===== config.mk =====
export PLATFORM = ihp-sg13g2
export DESIGN_NAME = imem_loader
export DESIGN_NICKNAME = d
export VERILOG_FILES = /design/src/rtl/imem_loader.sv
export SDC_FILE = /design/constraint.sdc
export NUM_CORES = 1
export LEC_CHECK = 0
export ABC_AREA = 1
export BUFFER_PORTS_ARGS = -buffer_cell sg13g2_buf_2
export CAP_MARGIN = 20
export CORE_MARGIN = 20
export CORE_UTILIZATION = 43
export CTS_BUF_LIST = sg13g2_buf_4 sg13g2_buf_8
export DETAILED_ROUTE_END_ITERATION = 12
export PLACE_DENSITY = 0.59
export SLEW_MARGIN = 15
export SYNTH_ARGS = -nofsm -noshare
export SYNTH_HDL_FRONTEND = slang
export SYNTH_SLANG_ARGS = --single-unit

===== constraint.sdc =====
create_clock -name clk -period 3.2 [get_ports clk]
set_input_delay 0.32 -clock clk [delete_from_list [all_inputs] [get_ports clk]]
set_output_delay 0.32 -clock clk [all_outputs]
set_load 0.02 [all_outputs]

===== src/rtl/imem_loader.sv =====
// UART boot loader: receives a little-endian word count followed by that many
// 32-bit words over 8N1 serial and writes them into BRAM port A.
module imem_loader #(
  parameter int          CLKS_PER_BIT = 868,
  parameter logic [31:0] ADDR_BASE    = 32'h0
) (
  input  logic        clk,
  input  logic        rst,
  input  logic        rx,
  output logic [3:0]  wea,
  output logic [31:0] addra,
  output logic [31:0] dia,
  output logic        core_rst_n,
  output logic        busy,
  output logic        done,
  output logic        frame_err
);

  localparam logic [31:0] FULL_M1 = 32'(CLKS_PER_BIT - 1);
  localparam logic [31:0] HALF_M1 = 32'(CLKS_PER_BIT / 2 - 1);

  typedef enum logic [1:0] {RX_IDLE, RX_START, RX_DATA, RX_STOP} rx_state_t;
  typedef enum logic [1:0] {HDR, LOAD, DONE} ld_state_t;

  rx_state_t   rx_state_q, rx_state_d;
  ld_state_t   ld_state_q, ld_state_d;
  logic        rx_s1_q, rx_s1_d, rx_s2_q, rx_s2_d;
  logic [31:0] cnt_q, cnt_d;
  logic [2:0]  bit_idx_q, bit_idx_d;
  logic [7:0]  shift_q, shift_d;
  logic [7:0]  byte_q, byte_d;
  logic        byte_valid_q, byte_valid_d;
  logic        frame_err_q, frame_err_d;
  logic        start_ok;
  logic [1:0]  byte_cnt_q, byte_cnt_d;
  logic [31:0] word_q, word_d, word_full;
  logic [31:0] n_q, n_d;
  logic [31:0] idx_q, idx_d;
  logic [3:0]  wea_q, wea_d;
  logic [31:0] addra_q, addra_d;
  logic [31:0] dia_q, dia_d;
  logic        busy_q, busy_d;

  assign rx_s1_d = rx;
  assign rx_s2_d = rx_s1_q;

  // UART receiver: bits are sampled at their centre, timed from the start edge.
  always_comb begin
    rx_state_d   = rx_state_q;
    cnt_d        = cnt_q + 32'd1;
    bit_idx_d    = bit_idx_q;
    shift_d      = shift_q;
    byte_d       = byte_q;
    byte_valid_d = 1'b0;
    frame_err_d  = frame_err_q;
    start_ok     = 1'b0;
    case (rx_state_q)
      RX_IDLE: begin
        cnt_d = 32'd0;
        if (!rx_s2_q) rx_state_d = RX_START;
      end
      RX_START: begin
        if (cnt_q == HALF_M1) begin
          cnt_d = 32'd0;
          if (rx_s2_q) begin
            rx_state_d = RX_IDLE;
          end else begin
            rx_state_d = RX_DATA;
            bit_idx_d  = 3'd0;
            start_ok   = 1'b1;
          end
        end
      end
      RX_DATA: begin
        if (cnt_q == FULL_M1) begin
          cnt_d     = 32'd0;
          shift_d   = {rx_s2_q, shift_q[7:1]};
          bit_idx_d = bit_idx_q + 3'd1;
          if (bit_idx_q == 3'd7) rx_state_d = RX_STOP;
        end
      end
      RX_STOP: begin
        if (cnt_q == FULL_M1) begin
          cnt_d      = 32'd0;
          rx_state_d = RX_IDLE;
          if (rx_s2_q) begin
            byte_valid_d = 1'b1;
            byte_d       = shift_q;
          end else begin
            frame_err_d = 1'b1;
          end
        end
      end
      default: rx_state_d = RX_IDLE;
    endcase
    // Once the image is loaded the serial line is ignored entirely.
    if (ld_state_q == DONE) begin
      rx_state_d   = RX_IDLE;
      cnt_d        = 32'd0;
      byte_valid_d = 1'b0;
      frame_err_d  = frame_err_q;
      start_ok     = 1'b0;
    end
  end

  assign word_full = {byte_q, word_q[31:8]};

  // Word assembly and load sequencing.
  always_comb begin
    ld_state_d = ld_state_q;
    byte_cnt_d = byte_cnt_q;
    word_d     = word_q;
    n_d        = n_q;
    idx_d      = idx_q;
    wea_d      = 4'h0;
    addra_d    = addra_q;
    dia_d      = dia_q;
    busy_d     = busy_q;
    if (byte_valid_q && ld_state_q != DONE) begin
      word_d     = word_full;
      byte_cnt_d = byte_cnt_q + 2'd1;
      if (byte_cnt_q == 2'd3) begin
        if (ld_state_q == HDR) begin
          n_d        = word_full;
          ld_state_d = (word_full == 32'd0) ? DONE : LOAD;
        end else begin
          wea_d   = 4'hF;
          addra_d = ADDR_BASE + {idx_q[29:0], 2'b00};
          dia_d   = word_full;
          idx_d   = idx_q + 32'd1;
        end
      end
    end
    // idx has already advanced during the write cycle, so equality marks the last word.
    if (ld_state_q == LOAD && wea_q == 4'hF && idx_q == n_q) ld_state_d = DONE;
    if (ld_state_q == HDR && start_ok) busy_d = 1'b1;
    if (ld_state_d == DONE) busy_d = 1'b0;
  end

  always_ff @(posedge clk) begin
    shift_q <= shift_d;
    byte_q  <= byte_d;
    word_q  <= word_d;
    if (rst) begin
      rx_s1_q      <= 1'b1;
      rx_s2_q      <= 1'b1;
      rx_state_q   <= RX_IDLE;
      ld_state_q   <= HDR;
      cnt_q        <= 32'd0;
      bit_idx_q    <= 3'd0;
      byte_valid_q <= 1'b0;
      frame_err_q  <= 1'b0;
      byte_cnt_q   <= 2'd0;
      n_q          <= 32'd0;
      idx_q        <= 32'd0;
      wea_q        <= 4'h0;
      addra_q      <= 32'd0;
      dia_q        <= 32'd0;
      busy_q       <= 1'b0;
    end else begin
      rx_s1_q      <= rx_s1_d;
      rx_s2_q      <= rx_s2_d;
      rx_state_q   <= rx_state_d;
      ld_state_q   <= ld_state_d;
      cnt_q        <= cnt_d;
      bit_idx_q    <= bit_idx_d;
      byte_valid_q <= byte_valid_d;
      frame_err_q  <= frame_err_d;
      byte_cnt_q   <= byte_cnt_d;
      n_q          <= n_d;
      idx_q        <= idx_d;
      wea_q        <= wea_d;
      addra_q      <= addra_d;
      dia_q        <= dia_d;
      busy_q       <= busy_d;
    end
  end

  assign wea        = wea_q;
  assign addra      = addra_q;
  assign dia        = dia_q;
  assign busy       = busy_q;
  assign frame_err  = frame_err_q;
  assign done       = (ld_state_q == DONE);
  assign core_rst_n = (ld_state_q == DONE);

endmodule


-- After elaboration in Yosys (flattened, before gate mapping)
Index checks and enable logic that the tools add are counted.
- $add $sub $neg: 4
- equality and inequality tests: 19
- muxes and demuxes: 25
- bitwise gates (word level): 7
- reductions and logical operators: 20
- operators with widths (cell ; number):
    one-hot mux 32 bit (3 select lines) ; 1
    adder 32 x 1 -> 32 bit, second input constant ; 2
    2-to-1 mux 32 bit ; 2
    equality test 32 x 10 -> 1 bit, second input constant ; 1
    equality test 32 bit ; 1
    equality test 32 x 9 -> 1 bit, second input constant ; 1
    logical NOT 32 bit ; 1
    2-to-1 mux 2 bit ; 11
    != test 2 bit, second input constant ; 7
    equality test 2 bit, second input constant ; 5
    2-to-1 mux 3 bit ; 3
    AND reduction 3 bit ; 3
    one-hot mux 2 bit (4 select lines) ; 1
    AND reduction 4 bit ; 2
    inverter 1 bit ; 7
    one-hot mux 3 bit (2 select lines) ; 1
    OR reduction 2 bit ; 3
    2-to-1 mux 1 bit ; 5
    AND reduction 5 bit ; 1
    equality test 2 x 1 -> 1 bit, second input constant ; 2
    equality test 4 bit, second input constant ; 1
    logical AND 1 bit ; 4
    logical NOT 2 bit ; 2
    2-to-1 mux 4 bit ; 1
    7 further kinds ; 7
- register bits: 224

-- Longest topological paths before layout
Gate-level depths: netlist (run 1).
- depth in word-level cells: 8
- gate-level depth with buffers: 20
- gate-level depth less buffers: 20

-- Worst setup path before layout (run 1)
Ideal clock, no wire load.
- kind: register to register
- from: reg cnt_q[0]
- to: reg cnt_q[29]
- setup time: 126 ps
- arrival: 1936 ps
- required time: 3074 ps
- path slack: 1138 ps
- cell stages (with the launch flop): 16
- path buffers: 0
- cells stage by stage: dfrbpq_1 > nand2_2 > nor3_2 > nand4_1 > nor3_2 > nand4_1 > nor3_2 > nand4_1 > nor3_2 > nand3_1 > nor3_2 > nand2_2 > nor2b_2 > nand2_2 > nor3_1 > nor3_2
- cells in the longest elaborated chain, start to end: 3
- elaborated cells between the ends (all ways): 6
- those cells by class: add/sub: 1; eq/ne: 2; mux: 3
- ends and longest elaborated chain (element ; line ; source):
    from (decl) ; 28 ; logic [31:0] cnt_q, cnt_d;
    from (signal assigned) ; 165 ; cnt_q <= cnt_d;
    adder 32 x 1 -> 32 bit (tied with other cells) ; 50 ; cnt_d = cnt_q + 32'd1;
    2-to-1 mux 32 bit (on tied branches) ; 63, 75, 83 ;
    one-hot mux 32 bit (3 select lines) (*) ; 57 ; case (rx_state_q)
Mark *: on every way between the ends. The rest lies on a longest branch, timed or not.
A chain may end at the register's enable or synchronous reset.

-- Worst setup path after layout (run 1)
Same ends and word-level chain as after synthesis.

==> flow_summary.toml, run 1 <==
[detailed_routing]
wl_per_cell_um = 22.59
route.metal3.wl_um = 13260
drt_iter0_drc = 230
firstDrtPassIters = 4
metal4_length_um = 646
vias = 7373
antenna_left = 0
drc = 0
routed_wl_um = 30570
viasPerCell = 5.449
wl_metal2_um = 16660

[cells_and_area]
drive_gt1_frac = 0.09387
num-fill-cells = 2220
syn2layout_area_growth_pct = 17.88
n_antenna_cell = 0
multi_input_area_mm2 = 0.005625
nNetsFinal = 1356
seq_area_mm2 = 0.01043

[timing]
hold_viol_final = 0
clock_skew_ns = 0.009349
finalSetupTns_ns = 0
setup_viol = 0
rsz0062_at_grt = "false"
max_freq_ghz = 0.4199
fin_crit_sh = 0.7442
worst_pin_slew_ns = 0.3787
timing.final.max_slew_violations = 0
max_slew_margin = 0.8490
fin_crit_ns = 2.381
drv_fanout = 0
setup_ws_ns = 0.8186

[place]
globalplace.congestion = 0.4891
hpwlAfterDp_um = 23990
port_buffers = 72
dp_slack_ns = 0.8024

[worst_setup_path]
cp_cell_sequence = "nand2_2 -> nor3_2 -> nand4_1 -> nor3_2 -> nand4_1 -> nor3_2 -> nand4_1 -> nor3_2 -> nand3_1 -> nor3_2 -> nand2_2 -> nor2b_2 -> nand2_2 -> nor2_2 -> nor2_2 -> nor3_2"
cp-startpoint = "cnt_q[0]"
slowest_stage = "dfrbpq_1"
crit-reg2reg-launch = "cnt_q[0]"
crit_family = "simple AND/OR/NAND/NOR gates"
critPathRequiredTime_ns = 3.35
cp_num_buf_inv = 0
arrival_ns = 2.53
max_stage_delay_ns = 0.22
startpoint_type = "flop"
worstSetupPathType = "reg -> reg"
path_common_cell = "nor3_2"
cp_max_fo = 4
end_kind = "flop"

[grt]
overflow = 0
antenna_found_initial = 0
grt_usage = 0.07046
grt_pass1_wl_um = 48610
grt_max_degree = 9
grt_pass1_vias = 7724

[clock_tree]
clockBufferDepth = 3
insertion_delay_ns = 0.27
cts_resized = 0
clock_sinks = 213
cts_tree = "done"
cts-root-buf = "buf_8"
post-cts-setup-buffer-count = 0
path_clk_slew_ns = 0.03
htree_num_levels = 2
numCtsBuffers = 32
hold_buffers = 0

[die]
die_x_um = 240.2
num_rows = 52
die_h_um = 240.2
io_pins = 75
start_util = 0.4390
core-area_mm2 = 0.03925
die_area_mm2 = 0.05769
n_tap_cell = 0

[pwr]
powerDensity_mw_per_mm2 = 256.5
p_leak_nw = 1265
total_power_mw = 5.209
peakVddDrop_uv = 6711

[synth]
synth_seq_cells = 213
syn_area_mm2 = 0.01723
yosys_warnings = 1
syn_area_per_cell_um2 = 16.84
ys_seq_area_frac = 0.6056
synthCells = 1023
synth_cell_types = 29

[worst_hold_path]
hold_start = "rx"
hold_path_class = "in -> reg"

[flow_run]
drv_cap = 0

[run_status]
outcome = "complete, no violations"
path summary, 6_finish.rpt:
path	end	slack, ns	depth (start not counted)
worst max-delay path	cnt_q[29]	0.82	16
worst max register to register	cnt_q[29]	0.82	16
worst min register to register	rx_s2_q	0.28	1
worst min-delay path	rx_s1_q	0.20	2
cell usage after synthesis:
cell	n	share of area
xnor2_1	11	0.0093
nor3_1	62	0.033
nor4_1	23	0.015
nor2b_2	1	0.00074
nor2_2	3	0.0019
a21oi_1	112	0.059
dfrbpq_1	213	0.61
nand2b_1	5	0.0026
a22oi_1	8	0.0050
tielo	1	0.00042
nand3_1	12	0.0063
xor2_1	13	0.011
a21o_1	1	0.00074
tiehi	1	0.00042
or4_2	1	0.00095
inv_1	142	0.045
nand3b_1	1	0.00074
buf_1	53	0.022
o21ai_1	144	0.076
nor3_2	11	0.010
nand2_1	77	0.032
a221oi_1	2	0.0017
nand2_2	5	0.0032
and3_1	1	0.00074
nor2_1	87	0.037
and2_1	4	0.0021
mux2_1	1	0.0011
nand4_1	21	0.013
nor2b_1	7	0.0037
layout by cell type, fill, tap and decap left out, drive strengths merged:
master / count
a221oi: 2
nor3: 73
nand2b: 5
nor2b: 8
a21o: 1
nand4: 21
nor2: 90
inv: 142
tielo: 2
or4: 1
xor2: 13
a21oi: 112
buf: 170
xnor2: 11
dfrbpq: 213
tiehi: 213
and3: 1
mux2: 1
nor4: 23
nand2: 82
a22oi: 8
and2: 4
nand3b: 1
o21ai: 144
nand3: 12
stage by stage:
stage          cell area [um^2]  hold WS (ns)  cells    util
6_report                  20310        0.2036   1353  0.5175
5_1_grt                   20310        0.1810   1353  0.5175
4_1_cts                   20310        0.1844   1353  0.5175
3_5_place_dp              19510        0.2649   1319  0.4971
3_3_place_gp              19510        0.2558   1319  0.4971
2_1_floorplan             18780        0.2526   1236       -
power breakdown:
part	internal (mW)	total (mW)	switching, mW
clock	0.782	1.43	0.643
sequential	3.62	3.63	0.0113
combinational	0.0324	0.153	0.120
metal layers:
| layer | up-vias | part of all wire | GRT usage |
|---|---|---|---|
| Metal4 | 0 | 0.021 | 0.001279 |
| Metal3 | 97 | 0.43 | 0.1143 |
| Metal5 | - | 0 | 0 |
| Metal1 | 4054 | - | - |
| Metal2 | 3222 | 0.55 | 0.1725 |
worst reg2reg max path: cells and delay by family, from the launching register on:
kind             cells  stage delay [ns]
and+or+nand+nor     16             2.03
DFF                  1             0.22
layout make-up:
type	count	share of cell area
flip-flops and latches	213	0.5137
multi-input cells	613	0.2769
tie cells	215	0.07682
repair buffers	136	0.05502
clock buffers	34	0.03948
inverters	142	0.03805
flip-flops by register name (all words and copies together), names as in the netlist:
| register | count |
|---|---|
| word_q | 24 |
| shift_q | 8 |
| frame_err | 1 |
| bit_idx_q | 3 |
| dia | 32 |
| addra | 30 |
| rx_state_q | 2 |
| rx_s2_q | 1 |
| wea | 1 |
| busy | 1 |
| cnt_q | 32 |
| byte_valid_q | 1 |
| byte_cnt_q | 2 |
| rx_s1_q | 1 |
| byte_q | 8 |
| ld_state_q | 2 |
| n_q | 32 |
| idx_q | 32 |
logic make-up (layout without fill, tap and decap cells):
group           count (synthesis)  count (layout)  share of synthesized area
compound gates                267             267                     0.1422
xor+xnor                       24              24                    0.02022
buf+inv                       195             312                    0.06718
flops                         213             213                     0.6056
mux                             1               1                   0.001053
other cells                     2             215                  0.0008424
simple gates                  321             321                     0.1629
(Power assumes the default switching activity.)
==> run 2: changes to the inputs <==
- PLACE_DENSITY: 0.59 -> 0.62
- clock period: 3.2 -> 2 ns (I/O delays scaled with it)
==> flow_summary.toml, run 2 (same netlist as run 1, synthesis figures left out) <==
[flow_run]
drv_cap = 0

[cells_and_area]
final_cells = 1425
drive_gt1_frac = 0.1228
final_cell_mix = "tiehi (213), dfrbpq_1 (208), o21ai_1 (144), inv_1 (139), buf_1 (128)"
nNetsFinal = 1427
final_area_mm2 = 0.02102
n_antenna_cell = 0
syn2layout_area_growth_pct = 21.98
num-fill-cells = 2260
final_common_cell = "tiehi"

[die]
die_h_um = 240.2
core-area_mm2 = 0.03925
num_rows = 52
die_x_um = 240.2
io_pins = 75
start_util = 0.4390
die_area_mm2 = 0.05769
n_tap_cell = 0

[detailed_routing]
vias = 7614
metal4_length_um = 338
firstDrtPassIters = 4
viasPerCell = 5.343
antenna_left = 0
drt_iter0_drc = 277
route.metal3.wl_um = 13610
drc = 0
wl_per_cell_um = 22.38
wl_metal2_um = 17940
routed_wl_um = 31900

[place]
globalplace.congestion = 0.4840
place_inst = 1369
placed_area_mm2 = 0.01988
hpwlAfterDp_um = 24980
port_buffers = 72

[clock_tree]
clockBufferDepth = 3
cts_tree = "done"
clock_sinks = 213
cts-root-buf = "buf_8"
hold_buffers = 0
numCtsBuffers = 32
insertion_delay_ns = 0.27
path_clk_slew_ns = 0.03
htree_num_levels = 2

[timing]
max_freq_ghz = 0.4992
timing.hold.ws_ns = 0.09609
worst_pin_slew_ns = 0.2880
fin_crit_sh = 1.002
max_slew_margin = 0.8852
finalSetupTns_ns = -0.003172
clock_skew_ns = 0.01083
setup_ws_ns = -0.003172
rsz0062_at_grt = "true"
drv_fanout = 0
hold_viol_final = 0
fin_crit_ns = 2.003
setup_viol = 1
timing.final.max_slew_violations = 0

[worst_setup_path]
arrival_ns = 2.15
slowest_stage = "dfrbpq_2"
cp_cell_sequence = "inv_2 -> nor3_2 -> nand4_1 -> nor3_2 -> nand4_1 -> nor3_2 -> nand4_1 -> nor3_2 -> nand3_1 -> buf_4 -> nor3_2 -> nand3_1 -> nor3_2 -> nand3_1 -> a21oi_1"
crit_family = "simple AND/OR/NAND/NOR gates"
cp_max_fo = 4
max_stage_delay_ns = 0.20
worstSetupPathType = "reg -> reg"
startpoint_type = "flop"
rrSetupSlack_ns = -0.003
path_common_cell = "nor3_2"
end_kind = "flop"
critPathRequiredTime_ns = 2.15
cp_num_buf_inv = 2

[run_status]
violations = "setup timing"
outcome = "finished, violations left"

[pwr]
powerDensity_mw_per_mm2 = 395.2
peakVddDrop_uv = 5808
p_leak_nw = 1214
total_power_mw = 8.307

[grt]
grt_pass1_wl_um = 49330
grt_usage = 0.07135
overflow = 0
grt_pass1_vias = 7596
grt_max_degree = 9
antenna_found_initial = 0

[worst_hold_path]
hold_path_class = "in -> reg"
[run 2: area by class of cell]
type | instances | area [um^2] | share of cell area
sequential | 213 | 10440 | 0.4969
multi-input combinational | 613 | 5782 | 0.2751
tie | 215 | 1560 | 0.07424
clock inverter | 2 | 12.70 | 0.0006043
inverter | 142 | 783.8 | 0.03729
timing repair buffer | 207 | 1657 | 0.07882
clock buffer | 33 | 778.4 | 0.03703
[run 2: worst reg2reg max path, stage by stage, from the launching register on]
cell and delay (ns):
dfrbpq_2 0.20, inv_2 0.04, nor3_2 0.10, nand4_1 0.16, nor3_2 0.12, nand4_1 0.15
nor3_2 0.11, nand4_1 0.16, nor3_2 0.11, nand3_1 0.11, buf_4 0.10, nor3_2 0.08
nand3_1 0.10, nor3_2 0.15, nand3_1 0.11, a21oi_1 0.08
[run 2: power by group]
group / switching (mW) / internal (mW)
clock: 1.03 / 1.22
combinational: 0.194 / 0.0570
sequential: 0.0168 / 5.79
total: 1.24 / 7.07
[run 2: path summary, 6_finish.rpt]
kind	depth (start not counted)	to	from
min reg2reg	1	rx_s2_q	rx_s1_q
max	15	cnt_q[31]	cnt_q[2]
min	2	rx_s1_q	rx
max reg2reg	15	cnt_q[31]	cnt_q[2]
[run 2: routing by layer]
metal / vias up / GRT usage / share of wire
Metal4: 0 / 0 / 0.011
Metal3: 55 / 0.1109 / 0.43
Metal1: 4193 / - / -
Metal5: - / 0 / 0
Metal2: 3366 / 0.1821 / 0.56
[run 2: timing repair]
item,4_1_cts,5_1_grt
setup endpoints to repair,0,18
hold endpoints to repair,0,0
gates resized for setup,0,45
setup buffers,0,21
[run 2: metrics by stage]
stage | setup slack, ns | utilization
2_1_floorplan | -0.04516 | -
3_3_place_gp | 0.08444 | 0.5065
3_5_place_dp | 0.02282 | 0.5065
4_1_cts | 0.004108 | 0.5267
5_1_grt | -0.1534 | 0.5355
6_report | -0.003172 | 0.5355
